## config.mk

```make
export PLATFORM = ihp-sg13g2
export DESIGN_NAME = or_result_cmp
export DESIGN_NICKNAME = d
export VERILOG_FILES = /design/src/rtl/or_result_checker_pkg.sv /design/src/rtl/or_result_checker_cmp.sv
export SDC_FILE = /design/constraint.sdc
export NUM_CORES = 1
export LEC_CHECK = 0
export ABC_AREA = 1
export BUFFER_PORTS_ARGS = -buffer_cell sg13g2_buf_4
export CAP_MARGIN = 0
export CORE_MARGIN = 24
export CORE_UTILIZATION = 35
export CTS_BUF_LIST = sg13g2_buf_16
export CTS_CLUSTER_DIAMETER = 80
export DETAILED_ROUTE_END_ITERATION = 16
export SYNTH_ARGS = -nofsm -noshare
export SYNTH_HDL_FRONTEND = slang
export SYNTH_SLANG_ARGS = --single-unit
```

## constraint.sdc

```tcl
create_clock -name clk -period 1.75 [get_ports clk]
set_input_delay 0.35 -clock clk [delete_from_list [all_inputs] [get_ports clk]]
set_output_delay 0.35 -clock clk [all_outputs]
set_load 0.02 [all_outputs]
```

## src/rtl/or_result_checker_pkg.sv

```systemverilog
// Shared definitions for the OR-gate result checker: FSM state encoding,
// default stimulus width and the exhaustive sweep length for that width.
// Optional feature macro: CHECK_SEQ_EN (vector order checking).
package or_result_checker_pkg;

   // Default stimulus vector width; one sweep covers every vector of it
   localparam int DEFAULT_WIDTH = 10;

   // Number of beats in one exhaustive sweep at the default width
   localparam int SWEEP_LEN = 2 ** DEFAULT_WIDTH;

   // Sweep control states
   typedef enum logic [1:0] {
      ST_IDLE  = 2'd0,
      ST_RUN   = 2'd1,
      ST_DRAIN = 2'd2,
      ST_DONE  = 2'd3
   } state_t;

endpackage

```

## src/rtl/or_result_checker_cmp.sv

```systemverilog
// Stage 2 of the result checker: recomputes the expected OR reduction of the
// registered stimulus, compares it with the registered gate output and keeps
// the beat/error counters plus the first-failure capture.
// Optional feature macro: CHECK_SEQ_EN adds an expected-index counter and a
// sequence error counter so out-of-order or repeated vectors are detected.
module or_result_cmp
   import or_result_checker_pkg::*;
#(
   parameter int WIDTH = DEFAULT_WIDTH,
   parameter int CNT_W = WIDTH + 1
) (
   input  logic             clk,
   input  logic             rst,
   input  logic             i_clear,
   input  logic             i_valid,
   input  logic [WIDTH-1:0] i_data,
   input  logic             i_result,
   output logic [CNT_W-1:0] o_total_cnt,
   output logic [CNT_W-1:0] o_err_cnt,
   output logic [WIDTH-1:0] o_first_err_data,
   output logic             o_first_err_valid
`ifdef CHECK_SEQ_EN
   ,
   output logic [CNT_W-1:0] o_seq_err_cnt
`endif
);

   logic             w_expected;
   logic             w_mismatch;
   logic [CNT_W-1:0] r_total_cnt;
   logic [CNT_W-1:0] r_err_cnt;
   logic [WIDTH-1:0] r_first_err_data;
   logic             r_first_err_valid;

   // Golden model of the gate under test: OR reduction of the vector
   always_comb begin
      w_expected = |i_data;
      w_mismatch = i_valid && (i_result != w_expected);
   end

   // Counters and first-failure capture; a clear (new sweep) behaves like reset.
   // The sweep length bounds every counter, so no saturation is needed.
   always_ff @(posedge clk) begin
      if (rst || i_clear) begin
         r_total_cnt       <= '0;
         r_err_cnt         <= '0;
         r_first_err_data  <= '0;
         r_first_err_valid <= 1'b0;
      end else if (i_valid) begin
         r_total_cnt <= r_total_cnt + 1'b1;
         if (w_mismatch) begin
            r_err_cnt <= r_err_cnt + 1'b1;
            // Only the first failing vector is kept for debug
            if (!r_first_err_valid) begin
               r_first_err_data  <= i_data;
               r_first_err_valid <= 1'b1;
            end
         end
      end
   end

   assign o_total_cnt       = r_total_cnt;
   assign o_err_cnt         = r_err_cnt;
   assign o_first_err_data  = r_first_err_data;
   assign o_first_err_valid = r_first_err_valid;

`ifdef CHECK_SEQ_EN
   logic [WIDTH-1:0] r_exp_idx;
   logic [CNT_W-1:0] r_seq_err_cnt;
   logic             w_seq_mismatch;

   // The generator walks vectors 0,1,2,... so the expected vector is the beat index
   always_comb begin
      w_seq_mismatch = i_valid && (i_data != r_exp_idx);
   end

   // Expected-index tracking and sequence error counting
   always_ff @(posedge clk) begin
      if (rst || i_clear) begin
         r_exp_idx     <= '0;
         r_seq_err_cnt <= '0;
      end else if (i_valid) begin
         r_exp_idx <= r_exp_idx + 1'b1;
         if (w_seq_mismatch) begin
            r_seq_err_cnt <= r_seq_err_cnt + 1'b1;
         end
      end
   end

   assign o_seq_err_cnt = r_seq_err_cnt;
`endif

endmodule

```

==> impl_metrics.json, run 1 <==
{
  "critPathTopFamily": "simple AND/OR/NAND/NOR gates",
  "antennaDiodeCount": 0,
  "clock_path_buffers": 2,
  "timing.critical_path.buf_inv": 4,
  "timing.clock.skew_ns": 0.00154,
  "drcViolationCount": 0,
  "drt.antenna.violating_nets": 0,
  "detailroute.via_count": 1386,
  "mappedNetlistArea_sq_mm": 0.00297,
  "first_global_vias": 1430,
  "critical_path_class": "primary input to flip-flop",
  "irDropWorstVdd_mv": 4.40,
  "switching_part_of_the_total_pct": 15.0,
  "global_route_wire_length_before_repair_mm": 8.91,
  "p_per_area_mw_per_mm2": 497,
  "layout_commonest_cell": "sg13g2_buf_4",
  "min_period_over_period_pct": 77.5,
  "slowest_delay_ns": 0.17,
  "core_area_sq_mm": 0.00797,
  "flop_and_latch_count_out_of_synthesis": 33,
  "dpl.hpwl_mm": 4.69,
  "cts_tree": "built",
  "cts_hold_buf": 0,
  "wl_metal3_mm": 2.54,
  "timing.final.hold_violations": 0,
  "wl_per_cell_um": 19.3,
  "metal2_length_mm": 3.19,
  "final.hold.worst_slack_ns": 0.297,
  "floorplan.die_area_sq_mm": 0.0196,
  "setup-violations-final": 0,
  "grt_start_max_net_pins": 9,
  "firstDrtPassIters": 4,
  "post_cts_resized": 0,
  "clock_power_share_pct": 47.7,
  "most_frequent_cells_in_the_layout": "sg13g2_buf_4 (47), sg13g2_nor2_1 (42), sg13g2_nand2_1 (40), sg13g2_dfrbpq_1 (33), sg13g2_tiehi (33)",
  "crit_path_cell_trace": "buf_4 > inv_1 > nand3_1 > nor2b_1 > nand2_1 > nand2_1 > nor2b_2 > buf_2 > buf_1 > a21oi_1 > nor3_1",
  "rsz0062_at_grt": "no",
  "power_frac_comb_pct": 4.1,
  "power.share.sequential_pct": 48.2,
  "initial_core_util_pct": 37.2,
  "synthCells": 199,
  "grt_antenna_before_repair": 0,
  "cts_buffer_count": 9,
  "max_slew.worst_pin.slew_ns": 0.295,
  "clock_sinks": 33,
  "number_of_top_level_pins": 48,
  "yosysSeqAreaShare_pct": 54.5,
  "vias_per_cell": 4.65,
  "drt-total-wl_mm": 5.75,
  "p_total_mw": 2.16,
  "layout.core_utilization_pct": 54.6,
  "largest_fanout_on_the_critical_path": 8,
  "hold_class": "flip-flop to flip-flop",
  "post_route_cells_drive_above_1_share_pct": 20.8,
  "timing.critical_path.to_type": "flip-flop",
  "drv_fanout": 0,
  "tap-cell-count": 0,
  "leakage_nw": 249,
  "dieHeight_um": 140,
  "final.fill_count": 487,
  "gp_weighted_congestion": 0.486,
  "grt-ovfl-total": 0,
  "total_number_of_h_tree_levels": 3,
  "row_count": 23,
  "layoutNonFillerInstCount": 298,
  "yosys_warns": 1,
  "detail_route.iter0.violations": 77,
  "num-nets-final": 308,
  "grt_util_all_layers_pct": 4.30,
  "power_report.internal_total_mw": 1.83,
  "cp_slowest_cell": "sg13g2_nor2b_2",
  "wl_metal4_um": 15,
  "synthToLayoutAreaGrowth_pct": 46.5,
  "port_buffers": 47,
  "insertion_delay_ns": 0.16,
  "critical_path_arrival_ns": 1.38,
  "postCtsSetupRepairBufs": 0,
  "ctsRootBufferMaster": "sg13g2_buf_16",
  "dpl.cell_count": 282,
  "fmax_mhz": 737,
  "p_switching_uw": 325,
  "status": "completed",
  "max_slew_margin_pct": 88.2,
  "postSynthAreaPerCell_sq_um": 14.9,
  "critical_path.most_common_cell": "sg13g2_nand2_1",
  "cp-start-kind": "primary input",
  "die_x_um": 140,
  "max-cap-violations": 0,
  "ys_types": 24,
  "path_clk_slew_ns": 0.02,
  "setup-tns-final_ns": 0,
  "slew_violations": 0,
  "critical_path_required_ns": 1.78,
  "time_the_worst_path_needs_with_i_o_delays_and_setup_ns": 1.36
}
[path summary, 6_finish.rpt]
check / startpoint / to / slack (ns) / cells after the start
worst max-delay path: i_data[0] / o_err_cnt[8] / 0.39 / 11
worst min-delay path: o_err_cnt[4] / o_err_cnt[4] / 0.30 / 2
worst max register to register: o_total_cnt[0] / o_total_cnt[10] / 0.49 / 8
worst min register to register: o_err_cnt[4] / o_err_cnt[4] / 0.30 / 2
[per-stage QoR]
step | area [sq um] | setup WS, ns
after floorplan | 3200 | 0.544
after global placement | 3900 | 0.258
after detailed placement | 3900 | 0.237
after CTS | 4350 | 0.410
after global routing | 4350 | 0.243
final | 4350 | 0.393
[area by class of cell]
class / instances / area, sq um / area share [%]
Clock buffer: 9 / 408 / 9.39
Clock inverter: 7 / 38.1 / 0.876
Inverter: 21 / 116 / 2.67
Multi-Input combinational cell: 139 / 1180 / 27.2
Sequential cell: 33 / 1620 / 37.2
Tie cell: 33 / 240 / 5.51
Timing Repair Buffer: 56 / 749 / 17.2
[state kept, by name (all words and copies together) (netlist names)]
signal,flops
o_err_cnt,11
o_first_err_valid,1
o_first_err_data,10
o_total_cnt,11
[routing by layer]
metal,track usage (%),vias to the layer above,part of all wire [%]
Metal1,-,818,-
Metal2,10.7,564,56
Metal3,6.94,4,44
Metal4,0,0,0.26
Metal5,0,-,0
[cell usage after synthesis]
cell type | instances | area, sq um
sg13g2_buf_2 | 2 | 18.1
sg13g2_inv_1 | 20 | 109
sg13g2_nor2b_1 | 4 | 36.3
sg13g2_xnor2_1 | 2 | 29.0
sg13g2_xor2_1 | 1 | 14.5
sg13g2_nand3b_1 | 8 | 102
sg13g2_nor2_1 | 42 | 305
sg13g2_nor4_1 | 1 | 10.9
sg13g2_buf_1 | 2 | 14.5
sg13g2_o21ai_1 | 2 | 18.1
sg13g2_nor3_2 | 1 | 16.3
sg13g2_nor3_1 | 13 | 118
sg13g2_nand4_1 | 3 | 32.7
sg13g2_a21oi_1 | 10 | 90.7
sg13g2_and2_1 | 1 | 9.07
sg13g2_nand3_1 | 7 | 63.5
sg13g2_nand2_1 | 40 | 290
sg13g2_tiehi | 1 | 7.26
sg13g2_inv_2 | 1 | 7.26
sg13g2_buf_4 | 1 | 14.5
sg13g2_dfrbpq_1 | 33 | 1620
sg13g2_nor2_2 | 1 | 10.9
sg13g2_nand2b_1 | 1 | 9.07
sg13g2_nor2b_2 | 2 | 25.4
[worst reg2reg max path: stages, from the launching register on]
cell and delay (ns):
sg13g2_dfrbpq_1 0.21, sg13g2_nand3_1 0.13, sg13g2_nor2b_2 0.11, sg13g2_nand4_1 0.20, sg13g2_nor3_2 0.17, sg13g2_nand3_1 0.15, sg13g2_nand2_1 0.06, sg13g2_nand2_1 0.05
sg13g2_nor2_1 0.05
[power groups by stage]
stage / Sequential [mW] / Clock (mW) / Combinational (mW)
final: 1.04 / 1.03 / 0.0893
after global routing: 1.04 / 1.09 / 0.101
after CTS: 1.04 / 1.05 / 0.0899
after detailed placement: 1.05 / 0 / 0.0893
after global placement: 1.05 / 0 / 0.0891
after floorplan: 1.05 / 0 / 0.0425
[cell families (layout without fill, tap and decap cells)]
family	after synthesis	in the layout	share of synthesized area (%)
XOR/XNOR	3	3	1.47
AO/OA/AOI/OAI	12	12	3.67
other	1	33	0.244
flip-flops	33	33	54.5
buffers and inverters	26	93	5.50
AND/OR/NAND/NOR	124	124	34.7
Power figures use the tool's default switching activity.
==> inputs of run 2 (changes only) <==
==> constraint.sdc (replaced) <==
create_clock -name clk -period 1.1 [get_ports clk]
set_input_delay 0.22 -clock clk [delete_from_list [all_inputs] [get_ports clk]]
set_output_delay 0.22 -clock clk [all_outputs]
set_load 0.02 [all_outputs]
==> impl_metrics.json, run 2 (synthesized netlist as in run 1, its figures left out) <==
{
  "critical_path_required_ns": 1.14,
  "number_of_top_level_pins": 48,
  "worst_hold_path.endpoint": "o_first_err_data[7]",
  "port_buffers": 47,
  "slowest_delay_ns": 0.18,
  "clock_sinks": 33,
  "setup-tns-final_ns": 0,
  "min_delay_path_depth": 2,
  "timing.critical_path.buf_inv": 2,
  "r2r-end": "o_total_cnt[8]",
  "floorplan.die_area_sq_mm": 0.0196,
  "cp-start-kind": "flip-flop",
  "area_taken_by_flip_flops_and_latches_sq_mm": 0.00162,
  "p_per_area_mw_per_mm2": 731,
  "insertion_delay_ns": 0.16,
  "timing.clock.skew_ns": 0.00252,
  "rsz0062_at_grt": "yes",
  "crit-reg2reg-launch": "o_total_cnt[1]",
  "drt-total-wl_mm": 6.19,
  "critical_path_arrival_ns": 1.12,
  "cts_hold_buf": 0,
  "total_number_of_h_tree_levels": 3,
  "dpl.hpwl_mm": 5.01,
  "cts_buffer_count": 9,
  "critPathTopFamily": "simple AND/OR/NAND/NOR gates",
  "worstSetupStartpoint": "o_total_cnt[1]",
  "hold_class": "flip-flop to flip-flop",
  "timing.final.hold_violations": 0,
  "timing.hold.worst.start": "o_first_err_data[7]",
  "ctsRootBufferMaster": "sg13g2_buf_16",
  "path_clk_slew_ns": 0.02,
  "fmax_mhz": 927,
  "antennaDiodeCount": 0,
  "setup-violations-final": 0,
  "grt_antenna_before_repair": 0,
  "num-nets-final": 339,
  "post_route_cells_drive_above_1_share_pct": 26.1,
  "design_area_sq_mm": 0.00474,
  "detail_route.iter0.violations": 67,
  "dieHeight_um": 140,
  "wl_metal3_mm": 2.82,
  "leakage_nw": 233,
  "drv_fanout": 0,
  "clock_path_buffers": 2,
  "worst-r2r-setup-slack_ns": 0.02,
  "metal2_length_mm": 3.26,
  "die_x_um": 140,
  "max-cap-violations": 0,
  "timing.critical_path.to_type": "flip-flop",
  "max_slew_margin_pct": 92.8,
  "most_frequent_cells_in_the_layout": "sg13g2_buf_4 (47), sg13g2_nand2_1 (37), sg13g2_nor2_1 (34), sg13g2_tiehi (33), sg13g2_buf_1 (32)",
  "slew_violations": 0,
  "drcViolationCount": 0,
  "layout_commonest_cell": "sg13g2_buf_4",
  "time_the_worst_path_needs_with_i_o_delays_and_setup_ns": 1.08,
  "firstDrtPassIters": 4,
  "first_global_vias": 1580,
  "synthToLayoutAreaGrowth_pct": 59.8,
  "grt_start_max_net_pins": 9,
  "irDropWorstVdd_mv": 6.20,
  "grt-ovfl-total": 0,
  "placement.setup.worst_slack_ns": -0.127,
  "initial_core_util_pct": 37.2,
  "global_route_wire_length_before_repair_mm": 9.77,
  "wl_per_cell_um": 18.8,
  "vias_per_cell": 4.61,
  "grt_util_all_layers_pct": 4.56,
  "critical_path_class": "flip-flop to flip-flop",
  "core_area_sq_mm": 0.00797,
  "max_slew.worst_pin.slew_ns": 0.180,
  "largest_fanout_on_the_critical_path": 3,
  "fin_ws_ns": 0.0211,
  "tap-cell-count": 0,
  "reg2reg_depth": 8,
  "multiInputGateArea_sq_mm": 0.00124,
  "p_total_mw": 3.47,
  "placement.cell_area_sq_mm": 0.00415,
  "detailroute.via_count": 1517,
  "final.fill_count": 453,
  "crit_path_cell_trace": "nand3_1 > nor2b_2 > nand4_1 > nor3_2 > buf_2 > and2_1 > buf_1 > nor2_1",
  "wl_metal4_um": 113,
  "status": "completed",
  "cts_tree": "built",
  "gp_weighted_congestion": 0.494,
  "min_period_over_period_pct": 98.1,
  "row_count": 23,
  "drt.antenna.violating_nets": 0,
  "cp_slowest_cell": "sg13g2_dfrbpq_2"
}
==> run 2: worst max-delay path by stage <==
stage,endpoint,slack [ns],cells after the start
6_report,o_total_cnt[8],0.02,8
3_5_place_dp,o_err_cnt[2],-0.13,11
2_1_floorplan,o_total_cnt[10],-0.009,8
4_1_cts,o_total_cnt[9],0.01,8
5_1_grt,o_err_cnt[10],-0.06,10
3_3_place_gp,o_first_err_data[0],-0.1,12
==> run 2: area by class of cell <==
cell class                 count  share of cell area, %
timing repair buffer          87                   22.8
multi-input combinational    139                   26.2
tie                           33                   5.05
sequential                    33                   34.1
clock buffer                   9                   8.60
clock inverter                 7                  0.803
inverter                      21                   2.45
==> run 2: power by group <==
part / total [mW] / internal (mW) / switching (mW)
Clock: 1.64 / 1.20 / 0.432
Combinational: 0.179 / 0.0926 / 0.0859
Sequential: 1.66 / 1.65 / 0.00583
Total: 3.47 / 2.95 / 0.524
==> run 2: per-stage QoR <==
| step | hold WS (ns) | instances | util, % |
|---|---|---|---|
| after floorplan | 0.327 | 231 | - |
| after global placement | 0.299 | 308 | 52.1 |
| after detailed placement | 0.301 | 308 | 52.1 |
| after CTS | 0.308 | 326 | 57.9 |
| after global routing | 0.316 | 329 | 59.5 |
| final | 0.306 | 329 | 59.5 |
==> run 2: tightest hold or removal path: cells and delay by family (launching register included) <==
family        cells  cell delay [ns]
flops             1             0.17
simple gates      2             0.10
==> run 2: timing repair <==
action	CTS	global route
gates resized for setup	0	20
cloned	0	0
pin swaps	2	7
setup buffers	2	3
setup endpoints to repair	2	21
==> run 2: layer usage <==
metal	GRT usage, %	share of wire [%]	up-vias
Metal5	0	0	-
Metal4	0	1.8	0
Metal3	7.42	46	16
Metal2	11.2	53	624
Metal1	-	-	877
==> inputs of run 3 (changes only) <==
--- a/config.mk
+++ b/config.mk
@@ -13,6 +13,7 @@
 export CTS_BUF_LIST = sg13g2_buf_16
 export CTS_CLUSTER_DIAMETER = 80
 export DETAILED_ROUTE_END_ITERATION = 16
+export RECOVER_POWER = 25
 export SYNTH_ARGS = -nofsm -noshare
 export SYNTH_HDL_FRONTEND = slang
 export SYNTH_SLANG_ARGS = --single-unit
==> impl_metrics.json, run 3 (synthesized netlist as in run 1, its figures left out) <==
{
  "largest_fanout_on_the_critical_path": 3,
  "leakage_nw": 234,
  "layout_commonest_cell": "sg13g2_buf_1",
  "cp-start-kind": "flip-flop",
  "vias_per_cell": 4.61,
  "rsz0062_at_grt": "yes",
  "global_route_wire_length_before_repair_mm": 9.77,
  "cts_buffer_count": 9,
  "dieHeight_um": 140,
  "crit_path_cell_trace": "nand3_1 > nor2b_2 > nand4_1 > nor3_2 > buf_2 > and2_1 > buf_1 > nor2_1",
  "status": "completed",
  "first_global_vias": 1580,
  "hold_class": "flip-flop to flip-flop",
  "min_delay_path_depth": 2,
  "p_per_area_mw_per_mm2": 744,
  "floorplan.die_area_sq_mm": 0.0196,
  "critical_path_class": "flip-flop to flip-flop",
  "setup-violations-final": 0,
  "dpl.hpwl_mm": 5.01,
  "port_buffers": 47,
  "tap-cell-count": 0,
  "reg2reg_depth": 8,
  "drt.antenna.violating_nets": 0,
  "wl_metal3_mm": 2.79,
  "min_period_over_period_pct": 98.1,
  "die_x_um": 140,
  "ctsRootBufferMaster": "sg13g2_buf_16",
  "critical_path_required_ns": 1.14,
  "timing.critical_path.to_type": "flip-flop",
  "max-cap-violations": 0,
  "grt_start_max_net_pins": 9,
  "clock_path_buffers": 2,
  "wl_per_cell_um": 18.9,
  "drt-total-wl_mm": 6.21,
  "max_slew.worst_pin.slew_ns": 0.181,
  "gp_weighted_congestion": 0.494,
  "clock_sinks": 33,
  "antennaDiodeCount": 0,
  "cts_tree": "built",
  "drcViolationCount": 0,
  "path_clk_slew_ns": 0.02,
  "wl_metal4_um": 61,
  "row_count": 23,
  "irDropWorstVdd_mv": 6.07,
  "p_total_mw": 3.46,
  "total_number_of_h_tree_levels": 3,
  "fin_ws_ns": 0.0211,
  "fmax_mhz": 927,
  "critical_path_arrival_ns": 1.12,
  "timing.final.hold_violations": 0,
  "num-nets-final": 339,
  "cts_hold_buf": 0,
  "grt_antenna_before_repair": 0,
  "most_frequent_cells_in_the_layout": "sg13g2_buf_1 (44), sg13g2_nand2_1 (37), sg13g2_buf_4 (35), sg13g2_nor2_1 (34), sg13g2_tiehi (33)",
  "post_route_cells_drive_above_1_share_pct": 22.5,
  "time_the_worst_path_needs_with_i_o_delays_and_setup_ns": 1.08,
  "max_slew_margin_pct": 92.8,
  "detail_route.iter0.violations": 71,
  "core_area_sq_mm": 0.00797,
  "cp_slowest_cell": "sg13g2_dfrbpq_2",
  "detailroute.via_count": 1518,
  "insertion_delay_ns": 0.16,
  "firstDrtPassIters": 4,
  "drv_fanout": 0,
  "initial_core_util_pct": 37.2,
  "slew_violations": 0,
  "timing.clock.skew_ns": 0.00266,
  "slowest_delay_ns": 0.18,
  "grt_util_all_layers_pct": 4.56,
  "placement.setup.worst_slack_ns": -0.127,
  "synthToLayoutAreaGrowth_pct": 56.9,
  "grt-ovfl-total": 0,
  "number_of_top_level_pins": 48,
  "metal2_length_mm": 3.33
}
## run 3: cell count changes in the layout (fill, tap and decap cells not counted)
cell	delta
sg13g2_buf_4	-12
sg13g2_buf_1	+12
## run 3: what timing repair did
item                       in CTS  in global routing
setup endpoints to repair       2                 21
pin swaps                       2                  7
cloned                          0                  0
gates resized for setup         0                 20
setup buffers                   2                  3
## run 3: power by group
part | switching [mW] | internal (mW)
logic | 0.0863 | 0.0854
clock network | 0.433 | 1.20
registers | 0.00518 | 1.65
total | 0.525 | 2.94
## run 3: cell type report
cell class	count	area, sq um
multi-input combinational	139	1240
clock buffer	9	408
clock inverter	7	38.1
fill	461	3310
inverter	21	116
timing repair buffer	87	994
sequential	33	1620
tie	33	240
## run 3: path summary, 6_finish.rpt
check	start	to	slack, ns
worst min-delay path	o_first_err_data[7]	o_first_err_data[7]	0.30
worst min register to register	o_first_err_data[7]	o_first_err_data[7]	0.30
worst max register to register	o_total_cnt[1]	o_total_cnt[8]	0.02
worst max-delay path	o_total_cnt[1]	o_total_cnt[8]	0.02
## run 3: worst max-delay path, delay by kind of cell, from the launching register on
| family | cells | cell delay, ns |
|---|---|---|
| AND/OR/NAND/NOR | 6 | 0.59 |
| flip-flops | 1 | 0.18 |
| buffers and inverters | 2 | 0.18 |
## run 3: per-stage QoR
stage	cell area (sq um)	cells	setup TNS, ns	utilization [%]	hold WS, ns
floorplan	3200	231	-0.00933	-	0.327
global placement	4150	308	-1.75	52.1	0.299
detailed placement	4150	308	-2.02	52.1	0.301
CTS	4620	326	0	57.9	0.308
global route	4660	329	-0.468	58.4	0.316
finish	4660	329	0	58.4	0.302
## run 3: per-layer routing
layer	global-route usage [%]	share of wire (%)	vias to the layer above
Metal5	0	0.42	-
Metal3	7.42	45	16
Metal2	11.2	54	623
Metal4	0	0.98	2
Metal1	-	-	877
